## config.mk

```make
export PLATFORM = ihp-sg13g2
export DESIGN_NAME = baz_tx
export DESIGN_NICKNAME = d
export VERILOG_FILES = /design/src/rtl/baz_tx.sv
export SDC_FILE = /design/constraint.sdc
export NUM_CORES = 1
export LEC_CHECK = 0
export BUFFER_PORTS_ARGS = -buffer_cell sg13g2_buf_2
export CAP_MARGIN = 30
export CORE_AREA = 20 20 83 86
export CTS_CLUSTER_DIAMETER = 200
export DETAILED_ROUTE_END_ITERATION = 8
export DIE_AREA = 0 0 103 106
export GPL_TIMING_DRIVEN = 0
export PLACE_DENSITY = 0.31
export SYNTH_ARGS = -nofsm -noshare
export SYNTH_HDL_FRONTEND = slang
export SYNTH_SLANG_ARGS = --single-unit
```

## constraint.sdc

```tcl
create_clock -name clk -period 1.41 [get_ports clk]
set_input_delay 0.2115 -clock clk [delete_from_list [all_inputs] [get_ports clk]]
set_output_delay 0.2115 -clock clk [all_outputs]
set_load 0.01 [all_outputs]
```

## src/rtl/baz_tx.sv

```systemverilog
// rtl/baz_tx.sv - serial "baz" pattern transmitter, MSB first, with done pulse
// Optional frame repetition with idle gaps is enabled by BAZ_TX_REPEAT_EN.
module baz_tx #(
   parameter int               PAT_W   = 3,
   parameter logic [PAT_W-1:0] PATTERN = 3'b101,
   parameter int               GAP     = 1,
   parameter int               CNT_W   = 4
) (
   input  logic             clk,
   input  logic             rstn,
   input  logic             start,
   input  logic [CNT_W-1:0] rep,
   input  logic             abort,
   output logic             out,
   output logic             frame,
   output logic             busy,
   output logic             done
);

   localparam int IDX_W = (PAT_W > 1) ? $clog2(PAT_W) : 1;
   localparam logic [IDX_W-1:0] LAST_IDX = IDX_W'(PAT_W - 1);

   typedef enum logic [1:0] {S_IDLE, S_SEND, S_GAP, S_DONE} state_t;

   state_t           r_state, w_nxt_state;
   logic [IDX_W-1:0] r_bit_idx, w_nxt_bit_idx;

`ifdef BAZ_TX_REPEAT_EN
   localparam int GAP_W = (GAP > 1) ? $clog2(GAP) : 1;
   logic [CNT_W-1:0] r_rep_cnt, w_nxt_rep_cnt;
   logic [GAP_W-1:0] r_gap_cnt, w_nxt_gap_cnt;
`else
   logic w_unused_rep;
   assign w_unused_rep = ^rep;
`endif

   always_comb begin
      w_nxt_state   = r_state;
      w_nxt_bit_idx = r_bit_idx;
`ifdef BAZ_TX_REPEAT_EN
      w_nxt_rep_cnt = r_rep_cnt;
      w_nxt_gap_cnt = r_gap_cnt;
`endif
      case (r_state)
         S_IDLE: begin
            if (start && !abort) begin
               w_nxt_state   = S_SEND;
               w_nxt_bit_idx = LAST_IDX;
`ifdef BAZ_TX_REPEAT_EN
               w_nxt_rep_cnt = rep;
`endif
            end
         end
         S_SEND: begin
            if (abort) begin
               w_nxt_state = S_IDLE;
`ifdef BAZ_TX_REPEAT_EN
               w_nxt_rep_cnt = '0;
`endif
            end else if (r_bit_idx != '0) begin
               w_nxt_bit_idx = r_bit_idx - IDX_W'(1);
`ifdef BAZ_TX_REPEAT_EN
            end else if (r_rep_cnt != '0) begin
               // Count-down never passes zero, so rep at maximum cannot wrap.
               w_nxt_rep_cnt = r_rep_cnt - CNT_W'(1);
               w_nxt_bit_idx = LAST_IDX;
               if (GAP == 0) begin
                  w_nxt_state = S_SEND;
               end else begin
                  w_nxt_state   = S_GAP;
                  w_nxt_gap_cnt = '0;
               end
`endif
            end else begin
               w_nxt_state = S_DONE;
            end
         end
`ifdef BAZ_TX_REPEAT_EN
         S_GAP: begin
            if (abort) begin
               w_nxt_state   = S_IDLE;
               w_nxt_rep_cnt = '0;
            end else if (r_gap_cnt == GAP_W'(GAP - 1)) begin
               w_nxt_state = S_SEND;
            end else begin
               w_nxt_gap_cnt = r_gap_cnt + GAP_W'(1);
            end
         end
`endif
         S_DONE:  w_nxt_state = S_IDLE;
         default: w_nxt_state = S_IDLE;
      endcase
   end

   always_ff @(posedge clk or negedge rstn) begin
      if (!rstn) begin
         r_state   <= S_IDLE;
         r_bit_idx <= '0;
`ifdef BAZ_TX_REPEAT_EN
         r_rep_cnt <= '0;
         r_gap_cnt <= '0;
`endif
      end else begin
         r_state   <= w_nxt_state;
         r_bit_idx <= w_nxt_bit_idx;
`ifdef BAZ_TX_REPEAT_EN
         r_rep_cnt <= w_nxt_rep_cnt;
         r_gap_cnt <= w_nxt_gap_cnt;
`endif
      end
   end

   assign out   = (r_state == S_SEND) && PATTERN[r_bit_idx];
   assign frame = (r_state == S_SEND);
   assign busy  = (r_state == S_SEND) || (r_state == S_GAP);
   assign done  = (r_state == S_DONE);

endmodule

```

==> out/results.tsv, run 1 <==
metric	value	unit
worst-skew pair later-pin latency	0.14	ns
slowest cell delay on critical path	0.25	ns
max cap viols	0	
CTS tree	done	
clock sink count	4	
Lkg Pwr	209	nW
Hold Crit Class	in -> reg	
R2R Path Start	r_state[1]	
port buffer count	7	
crit path kind	reg -> out	
max-fanout violation count	0	
via count	167	
wire length on Metal4	0	um
# fillers	292	
Reg-to-Reg End	r_bit_idx[1]	
Max Clock Skew	0.00150	ns
Worst Path Required	1.20	ns
Die X	103	um
number of global-route vias before repair	195	
peak supply drop	0.00291	V
# rows	16	
Initial Util	8.94	%
core area	3770	um^2
GRT overflow	0	
setup TNS	0	ns
syn nets	28	
initial antenna violation count	0	
post-synthesis cell count	20	
final worst slack	0.525	ns
share of cells above drive strength 1	33.3	%
Metal3 Routed Length	520	um
clk buf depth	2	
Critical Path Start	r_state[0]	
CP Capture Type	output port	
Synth area leader	dfrbpq_1	
Nets	40	
min Tclk post-route	0.885	ns
share of the yosys chip area belonging to registers	58.1	%
drc violations	0	
diode count	0	
Slowest cell on crit path	dfrbpq_1	
Critical Path, Cell by Cell	nand2b_1 > nor2_1 > buf_2	
clk root buf	buf_2	
PwrDens	697	nW/um^2
Worst setup SP type	flop	
Metal3 Resource Use GR	2.96	%
Post-Place Worst Slack	0.673	ns
overall die height	106	um
Netlist Area Pre-Place	337	um^2
Metal4 Use GR	0	%
Worst Setup EP	out	
drt via density	5.57	
Seq cells post-synth	4	
Die ar.	10900	um^2
global-route wire length before repair	1200	um
unrepaired setup endpoints after global routing	false	
fin. max-slew vios	0	
synth top area cells	dfrbpq_1 (58%), nor2_1 (8.6%), o21ai_1 (8.1%)	
total power	298	uW
fin crit share	62.8	%
status	completed	
Avg WL per Cell	24.2	um
GRT Util Overall	1.19	%
crit path DAT	0.67	ns
Mean Syn Cell Area	16.9	um^2
Slew @ Worst Pin	0.128	ns
crit path max fanout	6	
H-tree levels	1	
fin util	11.3	%
Pre-antenna DRT Iters	2	
r2r setup slk	0.76	ns
final setup violation count	0	
post-synth top area share	58.1	%
Synth warnings	1	
Synth cell types	11	
hold violation total from the final report	0	
tap cells	0	
Metal2 Usage GRT	1.56	%
clock-pin slew on the worst setup and hold paths	0.03	ns
highest clock rate	1130	MHz
CTS Buf Count	3	
hold buffers post-CTS	0	
busiest layer in global routing	Metal3	
post-CTS resize count	0	
I/O pins	12	
violation count after the first detailed-route iteration	20	
final wirelength	725	um
Metal2 Routed Length	205	um
GP Congestion	0.480	
Area Growth Syn to Fin	26.9	%
FF-to-FF path depth	3	
Post-CTS Setup Inserts	0	
normalized max-slew margin	94.9	%
DRT antenna net count	0	
pin count of the biggest net entering global routing	7	
==> cells in the final DEF, fill, tap and decap left out <==
master	Yosys	final
buf_2	0	10
nor2_1	4	4
dfrbpq_1	4	4
o21ai_1	3	3
a21oi_1	2	2
nand2b_1	1	1
inv_1	1	1
and2_1	1	1
xor2_1	1	1
or2_1	1	1
nor4_1	1	1
nand3_1	1	1
==> per-stage QoR <==
step	instances	cell area [um^2]	hold slack (ns)
6_report	30	428	0.210
5_1_grt	30	428	0.203
4_1_cts	30	428	0.206
3_5_place_dp	27	401	0.279
3_3_place_gp	27	401	0.289
2_1_floorplan	20	337	0.265
==> synthesized netlist by cell type, drive strengths merged <==
cell and count:
nor2 4, nand3 1, or2 1, inv 1, and2 1, dfrbpq 4, nor4 1, nand2b 1
o21ai 3, a21oi 2, xor2 1
==> cells by family after synthesis <==
group           count (synthesis)  share of synthesized area [%]
buf+inv                         1                           1.61
compound gates                  5                           13.4
simple gates                    9                           22.6
flops                           4                           58.1
xor+xnor                        1                           4.30
==> worst max-delay path: cells and delay by family (launching register included) <==
family / cells / cell delay (ns)
buffers and inverters: 1 / 0.10
and+or+nand+nor: 2 / 0.19
DFF: 1 / 0.25
==> area by class of cell <==
cell class,instances,area [um^2],area share [%]
clock buffers,3,27.2,6.36
inverters,1,5.44,1.27
multi-input cells,15,136,31.8
flip-flops and latches,4,196,45.8
repair buffers,7,63.5,14.8
==> worst min-delay path by stage <==
stage	from	to	slack (ns)	cells after the start
after global routing	abort	r_state[1]	0.20	2
after floorplan	r_bit_idx[1]	r_state[1]	0.26	1
after CTS	abort	r_state[1]	0.21	2
after global placement	r_bit_idx[1]	r_state[1]	0.29	1
after detailed placement	r_bit_idx[1]	r_state[1]	0.28	1
final	abort	r_state[1]	0.21	2
==> sequential cells by signal (all words and copies together) (netlist names) <==
register / flops
r_bit_idx: 2
r_state: 2
==> power by group <==
part | internal [mW] | total (mW) | switching (mW)
clock network | 0.0414 | 0.0695 | 0.0279
logic | 0.0179 | 0.0376 | 0.0197
registers | 0.177 | 0.191 | 0.0140
==> routing by layer <==
| metal | share of wire [%] | up-vias |
|---|---|---|
| Metal1 | - | 91 |
| Metal2 | 28 | 76 |
| Metal3 | 72 | 0 |
| Metal4 | 0 | 0 |
| Metal5 | 0 | - |
Power figures use the tool's default switching activity.
==> run 2, diff against run 1 <==
==> constraint.sdc (replaced) <==
create_clock -name clk -period 0.8 [get_ports clk]
set_input_delay 0.12 -clock clk [delete_from_list [all_inputs] [get_ports clk]]
set_output_delay 0.12 -clock clk [all_outputs]
set_load 0.01 [all_outputs]
==> run 2 against run 1 <==
Net effect: non-clock buffer count up 1; count of clock-buffer cells in the layout is the same; routed wire length rose by 2.5%; critical endpoint unchanged; power increased by 79%; setup slack got worse by 0.46 ns; largest power group unchanged; cell count up 3.3%.
==> out/results.tsv, run 2 (synthesized netlist as in run 1, its figures left out) <==
metric	value	unit
pin count of the biggest net entering global routing	7	
CP Capture Type	output port	
FF-to-FF path depth	3	
GRT overflow	0	
Post-Place Worst Slack	0.142	ns
r2r setup slk	0.17	ns
worst-skew pair later-pin latency	0.14	ns
Pre-antenna DRT Iters	2	
port buffer count	7	
fin crit share	92.3	%
biggest regs	r_bit_idx (2), r_state (2)	
via count	166	
crit path kind	reg -> out	
clk buf depth	2	
H-tree levels	1	
crit path max fanout	5	
drc violations	0	
tap cells	0	
final worst slack	0.0619	ns
Die ar.	10900	um^2
Crit path max-delay family	flip-flops	
Nets	41	
Layout Cells excl Fill	31	
Slew @ Worst Pin	0.106	ns
core area	3770	um^2
share of cells above drive strength 1	41.9	%
# rows	16	
status	completed	
max-fanout violation count	0	
fin. max-slew vios	0	
design area	445	um^2
Worst Path Required	0.68	ns
violation count after the first detailed-route iteration	25	
number of cells on the critical path	3	
overall die height	106	um
fin util	11.8	%
drt via density	5.35	
max cap viols	0	
normalized max-slew margin	95.8	%
Slowest cell on crit path	dfrbpq_2	
clock-pin slew on the worst setup and hold paths	0.03	ns
Buf+Inv Stages, Crit Path	1	
GRT Util Overall	1.19	%
Lkg Pwr	208	nW
clk root buf	buf_2	
most frequent cells in the layout	buf_2 (10), nor2_1 (4), o21ai_1 (3)	
final setup violation count	0	
PwrDens	1200	nW/um^2
CTS tree	done	
hold path start	abort	
CTS Buf Count	3	
commonest non-fill, non-tap cell in the layout	buf_2	
Reg-to-Reg End	r_bit_idx[1]	
GP Congestion	0.480	
DRT antenna net count	0	
Max Clock Skew	0.00155	ns
Avg WL per Cell	24.0	um
Hold Crit Endpoint	r_state[1]	
global-route wire length before repair	1200	um
worst hold path cell count	2	
total power	533	uW
Worst setup SP type	flop	
Critical Path, Cell by Cell	nand2b_2 > nor2_1 > buf_2	
Area Growth Syn to Fin	31.7	%
I/O pins	12	
min Tclk post-route	0.738	ns
peak supply drop	0.00380	V
diode count	0	
R2R Path Start	r_state[1]	
slowest cell delay on critical path	0.20	ns
hold violation total from the final report	0	
Die X	103	um
initial antenna violation count	0	
placed cell count	27	
crit path DAT	0.62	ns
highest clock rate	1350	MHz
number of global-route vias before repair	195	
Hold Crit Class	in -> reg	
Initial Util	8.94	%
final wirelength	743	um
DP Area	401	um^2
clock sink count	4	
run 2: cell count changes in the layout (fill, tap and decap cells not counted):
cell / before / now
dfrbpq_1: 4 / 2
dfrbpq_2: 0 / 2
buf_1: 0 / 1
nand2b_1: 1 / 0
nand2b_2: 0 / 1
run 2: power breakdown:
group | internal (mW) | total (mW) | switching [mW]
clock network | 0.0730 | 0.122 | 0.0492
logic | 0.0345 | 0.0702 | 0.0357
registers | 0.315 | 0.341 | 0.0256
run 2: worst max-delay path by stage:
stage          startpoint            to  slack (ns)
4_1_cts        r_state[1]           out        0.03
3_5_place_dp   r_state[1]  r_bit_idx[1]        0.14
6_report       r_state[1]           out        0.06
2_1_floorplan  r_state[1]  r_bit_idx[1]        0.21
3_3_place_gp   r_state[1]  r_bit_idx[1]        0.15
5_1_grt        r_state[1]           out      -0.005
run 2: what timing repair did:
item                                    in CTS  in global routing
pin swaps                                    0                  0
hold buffers                                 0                  0
gates resized for setup                      1                  2
setup buffers                                0                  1
endpoints found under the setup margin       1                  2
run 2: stage by stage:
stage	hold slack, ns	TNS, ns
2_1_floorplan	0.181	0
3_3_place_gp	0.265	0
3_5_place_dp	0.259	0
4_1_cts	0.115	0
5_1_grt	0.110	-0.00483
6_report	0.118	0
run 2: layout make-up:
class | instances | area [um^2]
inverters | 1 | 5.44
repair buffers | 8 | 70.8
multi-input cells | 15 | 142
fillers | 290 | 3330
flip-flops and latches | 4 | 200
clock buffers | 3 | 27.2
run 2: layer usage:
layer / global-route usage [%] / vias up / wire (um)
Metal5: 0 / - / 0
Metal3: 2.96 / 0 / 515
Metal1: - / 93 / -
Metal2: 1.56 / 73 / 227
Metal4: 0 / 0 / 0
==> run 3, diff against run 2 <==
--- a/config.mk
+++ b/config.mk
@@ -8,6 +8,7 @@
 export BUFFER_PORTS_ARGS = -buffer_cell sg13g2_buf_2
 export CAP_MARGIN = 30
 export CORE_AREA = 20 20 83 86
+export CTS_BUF_LIST = sg13g2_buf_8
 export CTS_CLUSTER_DIAMETER = 200
 export DETAILED_ROUTE_END_ITERATION = 8
 export DIE_AREA = 0 0 103 106
==> run 3 against run 2 <==
Net effect: final area up 8.2%; hold slack improved by 0.019 ns; clock skew decreased by 0.00091 ns; via count increased by 3.0%; non-clock buffer count unchanged; largest power group is now the clock network.
==> out/results.tsv, run 3 (synthesized netlist as in run 1, its figures left out) <==
metric	value	unit
Reg-to-Reg End	r_bit_idx[1]	
Pre-antenna DRT Iters	2	
max cap viols	0	
FF-to-FF path depth	3	
clk root buf	buf_8	
drc violations	0	
hold path start	abort	
I/O pins	12	
clock-pin slew on the worst setup and hold paths	0.02	ns
final wirelength	761	um
Die X	103	um
overall die height	106	um
total power	756	uW
crit path kind	reg -> out	
Worst setup SP type	flop	
CTS tree	done	
CTS Buf Count	3	
Slew @ Worst Pin	0.109	ns
design area	481	um^2
DP Area	401	um^2
status	completed	
violation count after the first detailed-route iteration	26	
normalized max-slew margin	95.7	%
core area	3770	um^2
biggest regs	r_bit_idx (2), r_state (2)	
min Tclk post-route	0.736	ns
Post-Place Worst Slack	0.142	ns
highest clock rate	1360	MHz
share of cells above drive strength 1	35.5	%
GRT Util Overall	1.24	%
# fillers	287	
peak supply drop	0.00514	V
pin count of the biggest net entering global routing	7	
GP Congestion	0.480	
Max Clock Skew	0.000642	ns
number of global-route vias before repair	198	
global-route wire length before repair	1230	um
Initial Util	8.94	%
final setup violation count	0	
crit path DAT	0.62	ns
drt via density	5.52	
initial antenna violation count	0	
Hold Crit Endpoint	r_state[1]	
commonest non-fill, non-tap cell in the layout	buf_2	
PwrDens	1570	nW/um^2
hold buffers post-CTS	0	
tap cells	0	
Area Growth Syn to Fin	42.5	%
port buffer count	7	
setup TNS	0	ns
final worst slack	0.0642	ns
r2r setup slk	0.15	ns
Nets	41	
diode count	0	
DRT antenna net count	0	
worst hold path cell count	2	
H-tree levels	1	
max-fanout violation count	0	
R2R Path Start	r_state[1]	
Avg WL per Cell	24.5	um
fin crit share	92.0	%
via count	171	
crit path max fanout	5	
fin util	12.7	%
hold violation total from the final report	0	
# rows	16	
most frequent cells in the layout	buf_2 (7), nor2_1 (4), o21ai_1 (3), buf_8 (3), dfrbpq_1 (3)	
Die ar.	10900	um^2
Lkg Pwr	207	nW
CP Capture Type	output port	
GRT overflow	0	
worst-skew pair later-pin latency	0.12	ns
Worst Path Required	0.68	ns
fin. max-slew vios	0	
clock sink count	4	
Hold Crit Class	in -> reg	
clk buf depth	2	
-- run 3: cell count changes in the layout (fill, tap and decap cells not counted) --
cell,delta
nand2b_2,-1
dfrbpq_2,-1
dfrbpq_1,+1
buf_8,+3
nand2b_1,+1
buf_2,-3
-- run 3: worst max path at each step --
stage                     cells after the start           end       start
after floorplan                               3  r_bit_idx[1]  r_state[1]
after global placement                        3  r_bit_idx[1]  r_state[1]
after detailed placement                      3  r_bit_idx[1]  r_state[1]
after CTS                                     3           out  r_state[0]
after global routing                          3           out  r_state[1]
final                                         3           out  r_state[1]
-- run 3: critical path, cell delays in order, from the launching register on --
cell      delay (ns)
dfrbpq_1        0.21
nand2b_1        0.13
nor2_1          0.07
buf_2           0.10
-- run 3: stage by stage --
step	hold WS (ns)	std cells
final	0.137	31
after global routing	0.144	31
after CTS	0.135	30
after detailed placement	0.259	27
after global placement	0.265	27
after floorplan	0.181	20
-- run 3: report_power, final --
| part | internal [mW] | switching [mW] |
|---|---|---|
| sequential | 0.315 | 0.0248 |
| combinational | 0.0331 | 0.0352 |
| clock | 0.274 | 0.0739 |
-- run 3: repair_timing --
action / in CTS / in global routing
setup buffers: 0 / 1
gates resized for setup: 0 / 1
endpoints found under the setup margin: 0 / 1
-- run 3: area by class of cell --
class / count / area [um^2] / area share (%)
clock buffers: 3 / 70.8 / 14.7
inverters: 1 / 5.44 / 1.13
multi-input cells: 15 / 136 / 28.3
flip-flops and latches: 4 / 198 / 41.1
repair buffers: 8 / 70.8 / 14.7
-- run 3: per-layer routing --
metal	wire [um]	GRT usage [%]	vias up	share of wire (%)
Metal3	522	2.90	0	69
Metal1	-	-	93	-
Metal5	0	0	-	0
Metal2	239	1.89	78	31
Metal4	0	0	0	0
